### src/rtl/mips_cpu_pkg.sv
// mips_cpu_pkg: shared types and constants for the CPU memory controller.
package mips_cpu_pkg;
  typedef enum logic [1:0] {SZ_BYTE = 2'b00, SZ_HALF = 2'b01, SZ_WORD = 2'b10, SZ_RSVD = 2'b11} memSize_t;
  typedef enum logic [1:0] {S_IDLE, S_REQ, S_RDATA} ctrlState_t;
  localparam logic [31:0] WORD_ADDR_MASK = 32'hFFFF_FFFC;
endpackage

### src/rtl/mips_cpu_mem_lanes.sv
// mips_cpu_mem_lanes: byte-lane steering for requests and read-data extraction.
module mips_cpu_mem_lanes
  import mips_cpu_pkg::*;
(
  input  logic [1:0]  reqSize,
  input  logic [1:0]  reqOff,
  input  logic [31:0] reqWdata,
  output logic        misaligned,
  output logic [1:0]  alignedOff,
  output logic [3:0]  byteEn,
  output logic [31:0] wdataRep,
  input  logic [1:0]  rdSize,
  input  logic [1:0]  rdOff,
  input  logic        rdSigned,
  input  logic [31:0] rdata,
  output logic [31:0] rdataExt
);
  logic [31:0] shifted;
  always_comb begin
    misaligned = (reqSize == SZ_RSVD) || (reqSize == SZ_HALF && reqOff[0]) || (reqSize == SZ_WORD && reqOff != 2'b00);
    // forcing alignment here keeps lane selection correct when misalignment is tolerated
    alignedOff = reqSize == SZ_WORD ? 2'b00 : reqSize == SZ_HALF ? {reqOff[1], 1'b0} : reqOff;
    byteEn = reqSize == SZ_BYTE ? 4'b0001 << alignedOff : reqSize == SZ_HALF ? 4'b0011 << alignedOff : 4'b1111;
    wdataRep = reqSize == SZ_BYTE ? {4{reqWdata[7:0]}} : reqSize == SZ_HALF ? {2{reqWdata[15:0]}} : reqWdata;
    shifted = rdata >> {rdOff, 3'b000};
    rdataExt = rdSize == SZ_BYTE ? {{24{rdSigned & shifted[7]}}, shifted[7:0]} :
               rdSize == SZ_HALF ? {{16{rdSigned & shifted[15]}}, shifted[15:0]} : rdata;
  end
endmodule

### src/rtl/mips_cpu_mem_ctrl.sv
// mips_cpu_mem_ctrl: Avalon-MM master serving one CPU fetch/load/store at a time.
module mips_cpu_mem_ctrl
  import mips_cpu_pkg::*;
#(
  parameter bit ERR_ON_MISALIGN = 1'b1
) (
  input  logic        clk,
  input  logic        reset,
  input  logic        req_valid,
  output logic        req_ready,
  input  logic        req_write,
  input  logic [1:0]  req_size,
  input  logic        req_signed,
  input  logic [31:0] req_addr,
  input  logic [31:0] req_wdata,
  output logic        resp_valid,
  output logic [31:0] resp_rdata,
  output logic        resp_err,
  output logic [31:0] address,
  output logic        read,
  output logic        write,
  input  logic        waitrequest,
  output logic [31:0] writedata,
  output logic [3:0]  byteenable,
  input  logic [31:0] readdata
);
  ctrlState_t state;
  logic [1:0] sizeQ, offQ;
  logic signedQ, writeQ, misaligned, reqErr;
  logic [1:0] alignedOff;
  logic [3:0] byteEn;
  logic [31:0] wdataRep, rdataExt;
  mips_cpu_mem_lanes lanes (
    .reqSize(req_size), .reqOff(req_addr[1:0]), .reqWdata(req_wdata),
    .misaligned(misaligned), .alignedOff(alignedOff), .byteEn(byteEn), .wdataRep(wdataRep),
    .rdSize(sizeQ), .rdOff(offQ), .rdSigned(signedQ), .rdata(readdata), .rdataExt(rdataExt)
  );
  assign req_ready = state == S_IDLE;
  // reserved size can never be serviced, so it errors even when misalignment is tolerated
  assign reqErr = misaligned && (ERR_ON_MISALIGN || req_size == SZ_RSVD);
  always_ff @(posedge clk)
    if (!reset) begin
      state <= S_IDLE;
      read <= 1'b0;
      write <= 1'b0;
      resp_valid <= 1'b0;
      resp_err <= 1'b0;
      resp_rdata <= '0;
      address <= '0;
      writedata <= '0;
      byteenable <= '0;
      sizeQ <= '0;
      offQ <= '0;
      signedQ <= 1'b0;
      writeQ <= 1'b0;
    end else begin
      resp_valid <= 1'b0;
      case (state)
        S_IDLE:
          if (req_valid) begin
            sizeQ <= req_size;
            offQ <= alignedOff;
            signedQ <= req_signed;
            writeQ <= req_write;
            if (reqErr) begin
              resp_valid <= 1'b1;
              resp_err <= 1'b1;
              resp_rdata <= '0;
            end else begin
              address <= req_addr & WORD_ADDR_MASK;
              byteenable <= byteEn;
              writedata <= wdataRep;
              read <= !req_write;
              write <= req_write;
              state <= S_REQ;
            end
          end
        S_REQ:
          if (!waitrequest) begin
            read <= 1'b0;
            write <= 1'b0;
            if (writeQ) begin
              resp_valid <= 1'b1;
              resp_err <= 1'b0;
              resp_rdata <= '0;
              state <= S_IDLE;
            end else state <= S_RDATA;
          end
        S_RDATA: begin
          resp_rdata <= rdataExt;
          resp_valid <= 1'b1;
          resp_err <= 1'b0;
          state <= S_IDLE;
        end
        default: state <= S_IDLE;
      endcase
    end
endmodule

### config.mk
export PLATFORM = asap7
export DESIGN_NAME = mips_cpu_mem_ctrl
export DESIGN_NICKNAME = d
export VERILOG_FILES = /design/src/rtl/mips_cpu_pkg.sv /design/src/rtl/mips_cpu_mem_lanes.sv /design/src/rtl/mips_cpu_mem_ctrl.sv
export SDC_FILE = /design/constraint.sdc
export NUM_CORES = 1
export LEC_CHECK = 0
export BUFFER_PORTS_ARGS = -buffer_cell BUFx2_ASAP7_75t_R
export CAP_MARGIN = 30
export CORE_MARGIN = 1
export CORE_UTILIZATION = 58
export CORNER = BC
export CTS_BUF_LIST = BUFx8_ASAP7_75t_R
export CTS_CLUSTER_DIAMETER = 5
export DETAILED_ROUTE_END_ITERATION = 8
export GPL_TIMING_DRIVEN = 0
export PLACE_DENSITY = 0.95
export SYNTH_ARGS = -nofsm -noshare
export SYNTH_HDL_FRONTEND = slang
export SYNTH_SLANG_ARGS = --single-unit
### constraint.sdc
# times in ps, capacitances in fF
create_clock -name clk -period 370 [get_ports clk]
set_clock_uncertainty 15 [all_clocks]
set_input_delay 37 -clock clk [delete_from_list [all_inputs] [get_ports clk]]
set_output_delay 37 -clock clk [all_outputs]
set_load 2 [all_outputs]
==> flow_summary.json, run 1 <==
{
  "min-delay-start": "readdata[15]",
  "via_per_inst": 7.22,
  "pre_cts_ws_ps": 151,
  "slew_violations": 0,
  "fin_util_pct": 74.2,
  "drtIter0Drc": 137,
  "numCtsBuffers": 9,
  "postLayoutCellArea_um2": 102,
  "slew_headroom_pct": 79.7,
  "die-area_um2": 193,
  "synth_cells": 670,
  "vdd_drop_max_mv": 5.36,
  "netlist_area_um2": 82.2,
  "clk_latency_ps": 42,
  "critical_path_arrival_ps": 237,
  "power_density_nw_per_um2": 10300,
  "wl_um": 2080,
  "maxCapViolCount": 0,
  "r2r_start": "sizeQ[1]",
  "multi_input_area_um2": 39.2,
  "cts-root-buf": "BUFx8",
  "p_leak_nw": 64.6,
  "rsz0062_at_grt": "no",
  "cts_tree": "built",
  "worst_slack_ps": 152,
  "async_reset_ff_share_pct": 0,
  "timing_worst_setup_path_type": "flop to flop",
  "drc": 0,
  "yosysWarnings": 1,
  "layout.area.seq_um2": 32.1,
  "dpl.hpwl_um": 1640,
  "fp.dieH_um": 13.9,
  "io_buffers": 205,
  "worstSetupEndpointType": "flop",
  "period_minus_slack_ps": 218,
  "worstMarginPinSlew_ps": 65.1,
  "clock_path_buffers": 2,
  "cts_resized": 0,
  "cts.reportedPaths.clkPinSlew_ps": 15,
  "synth_cell_types": 32,
  "htreeDepth": 3,
  "placed_cell_area_um2": 99.7,
  "hold_ws_ps": 1.09,
  "final-hold-violation-count": 0,
  "grt-ovfl-total": 0,
  "cts_sinks": 110,
  "grt_first_pass_wirelength_um": 3180,
  "finalSetupTns_ps": 0,
  "diodes": 0,
  "critPathLaunch": "sizeQ[1]",
  "drt_pass1_iterations": 4,
  "antenna_left": 0,
  "num_vias": 7078,
  "grt_max_degree": 18,
  "grt_pass1_vias": 6568,
  "post_synth.cell_area_avg_um2": 0.123,
  "nets": 995,
  "min_path_type": "primary input to flop",
  "drive_gt1_share_pct": 48.5,
  "status": "complete, no violations",
  "gr-usage-all-layers_pct": 12.8,
  "critPathLaunchType": "flop",
  "synth-seq-cells": 110,
  "finalCritPeriodShare_pct": 58.9,
  "fp.dieW_um": 13.9,
  "area_growth_pct": 24.5,
  "fillers": 668,
  "gp_congestion": 0.610,
  "synth_ff_type": "DFFHQNx1",
  "initial_core_util_pct": 59.6,
  "core_um2": 138,
  "crit_required_ps": 390,
  "seq_area_frac_synth_pct": 39.0,
  "routedWlPerCell_um": 2.12,
  "top_level_ports": 209,
  "timing.fmax_ghz": 4.59,
  "rows": 43,
  "critPathMaxFanout": 10,
  "setup_viol": 0
}
where the power goes:
group,total (W),internal (W),switching [W]
clock network,0.000288,0.000131,0.000157
registers,0.000493,0.000484,0.00000876
logic,0.000273,0.000134,0.000139
cell usage in the layout, fill, tap and decap left out, types with 2 or more instances in the layout:
cell type / Yosys / final
AO211x2: 2 / 2
AO22x1: 8 / 8
OA211x2: 84 / 84
AO221x1: 7 / 7
OR3x1: 60 / 60
AOI211x1: 10 / 10
INVx2: 2 / 3
AND3x1: 5 / 5
AND2x2: 33 / 33
DFFHQNx1: 110 / 110
OAI22x1: 19 / 19
TIELOx1: 1 / 2
BUFx8: 0 / 10
BUFx3: 8 / 8
NAND2x2: 2 / 2
OA21x2: 7 / 7
NAND2x1: 18 / 18
BUFx6f: 8 / 8
OR2x2: 19 / 19
NOR2x1: 3 / 3
AND4x1: 2 / 2
AO21x1: 45 / 45
OAI21x1: 6 / 6
AO32x1: 31 / 31
INVx1: 132 / 132
BUFx2: 41 / 250
cells by family (layout without fill, tap and decap cells):
group                  after synthesis  in the layout  synth area share, %
AOI/OAI and AO/OA                  222            222                 32.0
buffers and inverters              193            416                 13.3
and+or+nand+nor                    144            144                 15.6
DFF                                110            110                 39.0
other                                1              2               0.0532
layer usage:
layer | wire (um) | global-route usage, %
M3 | 972 | 24.7
M5 | 108 | 4.92
M2 | 663 | 26.5
M6 | 0 | 0
M7 | 0 | 0
M4 | 335 | 6.73
final timing paths:
check	end	slack (ps)	depth (start not counted)
setup / recovery	resp_rdata[23]	152	7
hold / removal	resp_rdata[15]	1	2
setup reg to reg	resp_rdata[23]	152	7
hold reg to reg	resp_rdata[6]	21	1
critical path: stages, from the launching register on:
cell and delay [ps]:
DFFHQNx1 43, INVx1 30, OR3x1 28, AO21x1 17, BUFx3 20, BUFx6f 21, OAI22x1 13, AO32x1 19
metrics by stage:
step | total power (W) | std cells
6_report | 0.00105 | 980
5_1_grt | 0.00108 | 980
4_1_cts | 0.00105 | 980
3_5_place_dp | 0.000777 | 962
3_3_place_gp | 0.000775 | 962
2_1_floorplan | 0.000698 | 671
repair_timing:
item	4_1_cts	5_1_grt
hold endpoints to repair	5	0
setup endpoints to repair	0	0
setup buffers	0	0
hold buffers	4	0
synth_stat cells, types with 2 or more instances:
cell type | instances | area, um2
INVx1 | 132 | 5.77
DFFHQNx1 | 110 | 32.1
OA211x2 | 84 | 9.80
OR3x1 | 60 | 5.25
AO21x1 | 45 | 3.94
BUFx2 | 41 | 2.99
AND2x2 | 33 | 2.89
AO32x1 | 31 | 3.62
OAI22x1 | 19 | 2.77
OR2x2 | 19 | 1.66
NAND2x1 | 18 | 1.57
AOI211x1 | 10 | 1.75
AO22x1 | 8 | 1.05
BUFx3 | 8 | 0.700
BUFx6f | 8 | 1.17
AO221x1 | 7 | 1.02
OA21x2 | 7 | 0.714
OAI21x1 | 6 | 0.700
AND3x1 | 5 | 0.437
NOR2x1 | 3 | 0.262
AND4x1 | 2 | 0.204
AO211x2 | 2 | 0.467
INVx2 | 2 | 0.117
NAND2x2 | 2 | 0.292
cell type report:
class | count | area share, %
tap | 86 | 2.45
buffer | 58 | 4.86
multi-input combinational | 366 | 38.3
inverter | 135 | 5.83
clock inverter | 4 | 0.584
clock buffer | 10 | 1.71
timing repair buffer | 209 | 14.9
tie | 2 | 0.0855
sequential | 110 | 31.3
sequential cells by signal (all words and copies together), names as in the netlist:
register,flops
address,30
byteenable,4
offQ,2
read,1
resp_err,1
resp_rdata,32
resp_valid,1
signedQ,1
sizeQ,2
state,2
write,1
writeQ,1
writedata,32
Note: power is estimated with default switching activity, not from simulation.
==> inputs of run 2 (changes only) <==
CORE_UTILIZATION = 54   (was 58)
PLACE_DENSITY = 0.92   (was 0.95)
clock period = 210 ps   (was 370 ps; I/O delays follow)
==> run 2 against run 1 <==
Against the previous run:
- final area increased by 6.2%
- maximum frequency is 5.2% higher
- wire length is 10% higher
- first-iteration DRC count is 89% higher
- clock power rose by 75%
- final cell count up 8.9%
- worst setup slack worse by 150 ps
- combinational power up 92%
- sequential share of layout area shrank 1.8 points
==> flow_summary.json, run 2 (synthesis results as in run 1) <==
{
  "rrSetupSlack_ps": 3,
  "setup_viol": 0,
  "timing.fmax_ghz": 4.83,
  "grt_first_pass_wirelength_um": 3490,
  "final_common_cell": "BUFx2",
  "cts_tree": "built",
  "grt_max_degree": 19,
  "num_vias": 7731,
  "critPathLaunchType": "flop",
  "largest_registers": "resp_rdata (32), writedata (32), address (30)",
  "critPathMaxFanout": 10,
  "via_per_inst": 7.25,
  "multi_input_area_um2": 39.2,
  "drtIter0Drc": 259,
  "status": "complete, no violations",
  "clock_path_buffers": 2,
  "wl_um": 2300,
  "r2r_start": "offQ[1]",
  "slew_headroom_pct": 86.5,
  "crit_required_ps": 227,
  "final-hold-violation-count": 0,
  "antenna_left": 0,
  "timing_worst_setup_path_type": "flop to flop",
  "htreeDepth": 3,
  "drive_gt1_share_pct": 53.0,
  "reg2reg_to": "resp_rdata[6]",
  "p_leak_nw": 69.1,
  "final_cell_mix": "323 x BUFx2, 132 x INVx1, 109 x DFFHQNx1",
  "fp.dieH_um": 14.3,
  "min-delay-start": "req_wdata[5]",
  "routedWlPerCell_um": 2.15,
  "cts-root-buf": "BUFx8",
  "maxCapViolCount": 0,
  "min_path_type": "primary input to flop",
  "initial_core_util_pct": 55.0,
  "rsz0062_at_grt": "no",
  "dpl.hpwl_um": 1650,
  "rr_worst_depth": 7,
  "period_minus_slack_ps": 207,
  "placed_cell_area_um2": 99.8,
  "critical_path_arrival_ps": 224,
  "die-area_um2": 206,
  "cts.reportedPaths.clkPinSlew_ps": 18,
  "drc": 0,
  "area_growth_pct": 32.2,
  "grt_pass1_vias": 7052,
  "rows": 45,
  "p_total_w": 0.00190,
  "nets": 1076,
  "fillers": 682,
  "worstMarginPinSlew_ps": 43.2,
  "worstSetupEndpointType": "flop",
  "hold_path_depth": 3,
  "io_buffers": 205,
  "gr-usage-all-layers_pct": 13.2,
  "grt-ovfl-total": 0,
  "drt_pass1_iterations": 4,
  "postLayoutCellArea_um2": 109,
  "vdd_drop_max_mv": 5.42,
  "clk_latency_ps": 43,
  "diodes": 0,
  "finalCritPeriodShare_pct": 98.6,
  "layout.area.seq_um2": 32.1,
  "top_level_ports": 209,
  "slew_violations": 0,
  "fp.dieW_um": 14.3,
  "core_um2": 150,
  "gp_congestion": 0.618,
  "cts_sinks": 110,
  "min_to": "writedata[5]",
  "numCtsBuffers": 9,
  "power_density_nw_per_um2": 17500
}
run 2: changes by cell type in the layout (fill, tap and decap cells not counted), moves of 2 or more:
cell	previous run	this run
BUFx2	250	323
BUFx3	8	13
BUFx6f	8	10
INVx3	1	3
INVx4	0	3
run 2: how the worst max path moves through the flow:
stage | endpoint | slack (ps) | from
2_1_floorplan | resp_rdata[28] | 4 | offQ[0]
3_3_place_gp | address[30] | -8 | state[1]
3_5_place_dp | address[30] | -8 | state[1]
4_1_cts | resp_rdata[22] | 0.9 | offQ[0]
5_1_grt | resp_rdata[27] | 0.4 | sizeQ[0]
6_report | resp_rdata[6] | 3 | offQ[1]
run 2: stage by stage:
stage | std cells | hold slack (ps) | setup TNS (ps) | utilization (%) | setup slack (ps)
final | 1067 | 0.971 | 0 | 72.7 | 2.89
after global routing | 1067 | 0.352 | 0 | 72.7 | 0.403
after CTS | 1061 | 0.402 | 0 | 72.2 | 0.881
after detailed placement | 966 | 20.7 | -277 | 66.7 | -8.47
after global placement | 966 | 20.2 | -254 | 66.7 | -8.05
after floorplan | 671 | 9.69 | 0 | - | 4.28
run 2: power by group:
| part | leakage, nW | switching (W) | internal (W) |
|---|---|---|---|
| registers | 18.0 | 0.0000157 | 0.000852 |
| clock network | 1.81 | 0.000289 | 0.000215 |
| logic | 49.3 | 0.000260 | 0.000264 |
| total | 69.1 | 0.000565 | 0.00133 |
run 2: critical path, stage by stage (launching register included):
cell and delay, ps:
DFFHQNx1 36, BUFx2 24, INVx1 16, BUFx2 26, OA211x2 32, OR3x1 21
OA21x2 14, OAI22x1 11
run 2: cell type report:
| cell class | count | share of cell area (%) |
|---|---|---|
| timing repair buffer | 290 | 19.6 |
| buffer | 58 | 4.68 |
| multi-input combinational | 366 | 36.0 |
| tap | 90 | 2.41 |
| sequential | 110 | 29.5 |
| clock buffer | 9 | 1.45 |
| inverter | 135 | 5.51 |
| clock inverter | 7 | 0.738 |
| tie | 2 | 0.0805 |
run 2: per-layer routing:
layer	routed length (um)	vias up	GRT usage [%]	part of all wire (%)
M4	382	114	7.38	17
M6	0	0	0	0
M1	-	2916	-	-
M5	97	0	4.17	4.2
M7	0	-	0	0
M3	1080	750	26.0	47
M2	734	3951	27.0	32
run 2: repair_timing:
action                     4_1_cts  5_1_grt
setup buffers                    3        4
hold endpoints to repair        73        0
hold buffers                    76        0
pin swaps                        0        1
setup endpoints to repair       40       40
gates resized for setup          2        7
cloned                           0        2
==> inputs of run 3 (changes only) <==
CTS_CLUSTER_DIAMETER = unset   (was 5)
SETUP_SLACK_MARGIN = 30.0   (was unset)
SKIP_LAST_GASP = 1   (was unset)
==> run 3 against run 2 <==
Against the previous run:
- global-route usage is 0.85 points higher
- register-to-register slack better by 6 ps
- critical path type unchanged
- total power grew 7.0%
- largest power group unchanged
- die area unchanged
- critical path depth is 1 higher
==> flow_summary.json, run 3 (synthesis results as in run 1) <==
{
  "swShare_pct": 29.7,
  "critPathLaunchType": "flop",
  "fp.dieH_um": 14.3,
  "power.switching_w": 0.000602,
  "die-area_um2": 206,
  "final_common_cell": "BUFx2",
  "multi_input_area_um2": 39.3,
  "min-delay-start": "readdata[18]",
  "min_path_type": "primary input to flop",
  "finalCritPeriodShare_pct": 95.7,
  "fp.dieW_um": 14.3,
  "pre_cts_ws_ps": -2.51,
  "cts_tree": "built",
  "fin_util_pct": 76.3,
  "num_vias": 7989,
  "clkPwrFrac_pct": 28.0,
  "final_cells": 1086,
  "diodes": 0,
  "via_per_inst": 7.36,
  "slew_violations": 0,
  "rsz0062_at_grt": "yes",
  "top_level_ports": 209,
  "drc": 0,
  "hold_path_depth": 5,
  "grt-ovfl-total": 0,
  "final-hold-violation-count": 0,
  "area_growth_pct": 38.9,
  "rrSetupSlack_ps": 9,
  "initial_core_util_pct": 55.0,
  "drtIter0Drc": 282,
  "clk_latency_ps": 43,
  "setup_viol": 0,
  "gp_congestion": 0.602,
  "timing.fmax_ghz": 4.98,
  "grt_first_pass_wirelength_um": 3730,
  "p_comb_share_pct": 29.2,
  "vdd_drop_max_mv": 5.77,
  "drive_gt1_share_pct": 54.4,
  "final_cell_mix": "309 x BUFx2, 129 x INVx1, 109 x DFFHQNx1",
  "rows": 45,
  "grt_max_degree": 20,
  "maxCapViolCount": 0,
  "critPathMaxFanout": 10,
  "numCtsBuffers": 9,
  "placed_cell_area_um2": 101,
  "io_buffers": 205,
  "period_minus_slack_ps": 201,
  "drt_pass1_iterations": 4,
  "htreeDepth": 3,
  "dpl.hpwl_um": 1630,
  "cts_sinks": 110,
  "critical_path_arrival_ps": 222,
  "status": "complete, no violations",
  "p_int_w": 0.00143,
  "crit_required_ps": 231,
  "r2r_start": "offQ[0]",
  "clock_path_buffers": 2,
  "min_to": "resp_rdata[18]",
  "timing_worst_setup_path_type": "flop to flop",
  "p_seq_share_pct": 42.8,
  "largest_registers": "resp_rdata (32), writedata (32), address (30)",
  "wl_um": 2440,
  "critPathLaunch": "offQ[0]",
  "worst_slack_ps": 9.05,
  "dp.cells": 966,
  "p_total_w": 0.00203,
  "routedWlPerCell_um": 2.25,
  "postLayoutCellArea_um2": 114,
  "p_leak_nw": 75.8,
  "grt_pass1_vias": 7350,
  "slew_headroom_pct": 85.2,
  "cts-root-buf": "BUFx8",
  "core_um2": 150,
  "power_density_nw_per_um2": 17800,
  "reg2reg_to": "resp_rdata[21]",
  "cts.reportedPaths.clkPinSlew_ps": 17,
  "gr-usage-all-layers_pct": 14.0,
  "nets": 1095,
  "layout.area.seq_um2": 32.1,
  "worstMarginPinSlew_ps": 47.5,
  "fillers": 566,
  "worstSetupEndpointType": "flop",
  "rr_worst_depth": 8,
  "antenna_left": 0
}
## run 3: worst max-delay path, stage by stage, from the launching register on
cell and delay [ps]:
DFFHQNx1 45, BUFx3 16, NAND2x1 7, OA211x2 27, OA21x2 19, BUFx6f 15, BUFx12f 16, OAI22x1 11
AO32x1 20
## run 3: power by group through the flow
stage	sequential (W)	combinational (W)	clock, W
after global placement	0.000894	0.000484	0
after CTS	0.000868	0.000564	0.000566
final	0.000868	0.000593	0.000569
after detailed placement	0.000895	0.000487	0
after floorplan	0.000893	0.000350	0
after global routing	0.000869	0.000611	0.000587
## run 3: metal layers
layer | up-vias | track usage (%) | wire length [um]
M1 | 2954 | - | -
M2 | 4044 | 29.6 | 750
M3 | 865 | 28.4 | 1190
M4 | 120 | 5.92 | 414
M5 | 4 | 4.46 | 87
M6 | 2 | 0 | 1
M7 | - | 0 | 2
## run 3: cell type report
| cell class | count | share of cell area, % |
|---|---|---|
| multi-input cells | 366 | 34.4 |
| flip-flops and latches | 110 | 28.1 |
| repair buffers | 309 | 20.9 |
| plain buffers | 58 | 6.50 |
| inverters | 135 | 5.27 |
| well taps | 90 | 2.30 |
| clock buffers | 11 | 1.69 |
| clock inverters | 5 | 0.715 |
| tie cells | 2 | 0.0766 |
## run 3: how the worst max path moves through the flow
stage | depth (start not counted) | end
finish | 8 | resp_rdata[21]
global route | 8 | resp_rdata[23]
CTS | 8 | resp_rdata[28]
detailed placement | 7 | address[30]
global placement | 7 | address[12]
floorplan | 7 | address[10]
## run 3: what timing repair did
item,4_1_cts,5_1_grt
pin swaps,23,39
gates cloned,7,3
hold buffers,74,2
setup endpoints to repair,104,101
setup buffers,15,3
resized for setup,38,14
endpoints found under the hold margin,72,2
## run 3: stage by stage
step	TNS (ps)	hold slack, ps
after floorplan	0	9.69
after global placement	-23.3	20.8
after detailed placement	-60.8	20.7
after CTS	0	0.185
after global routing	0	0.475
final	0	1.28
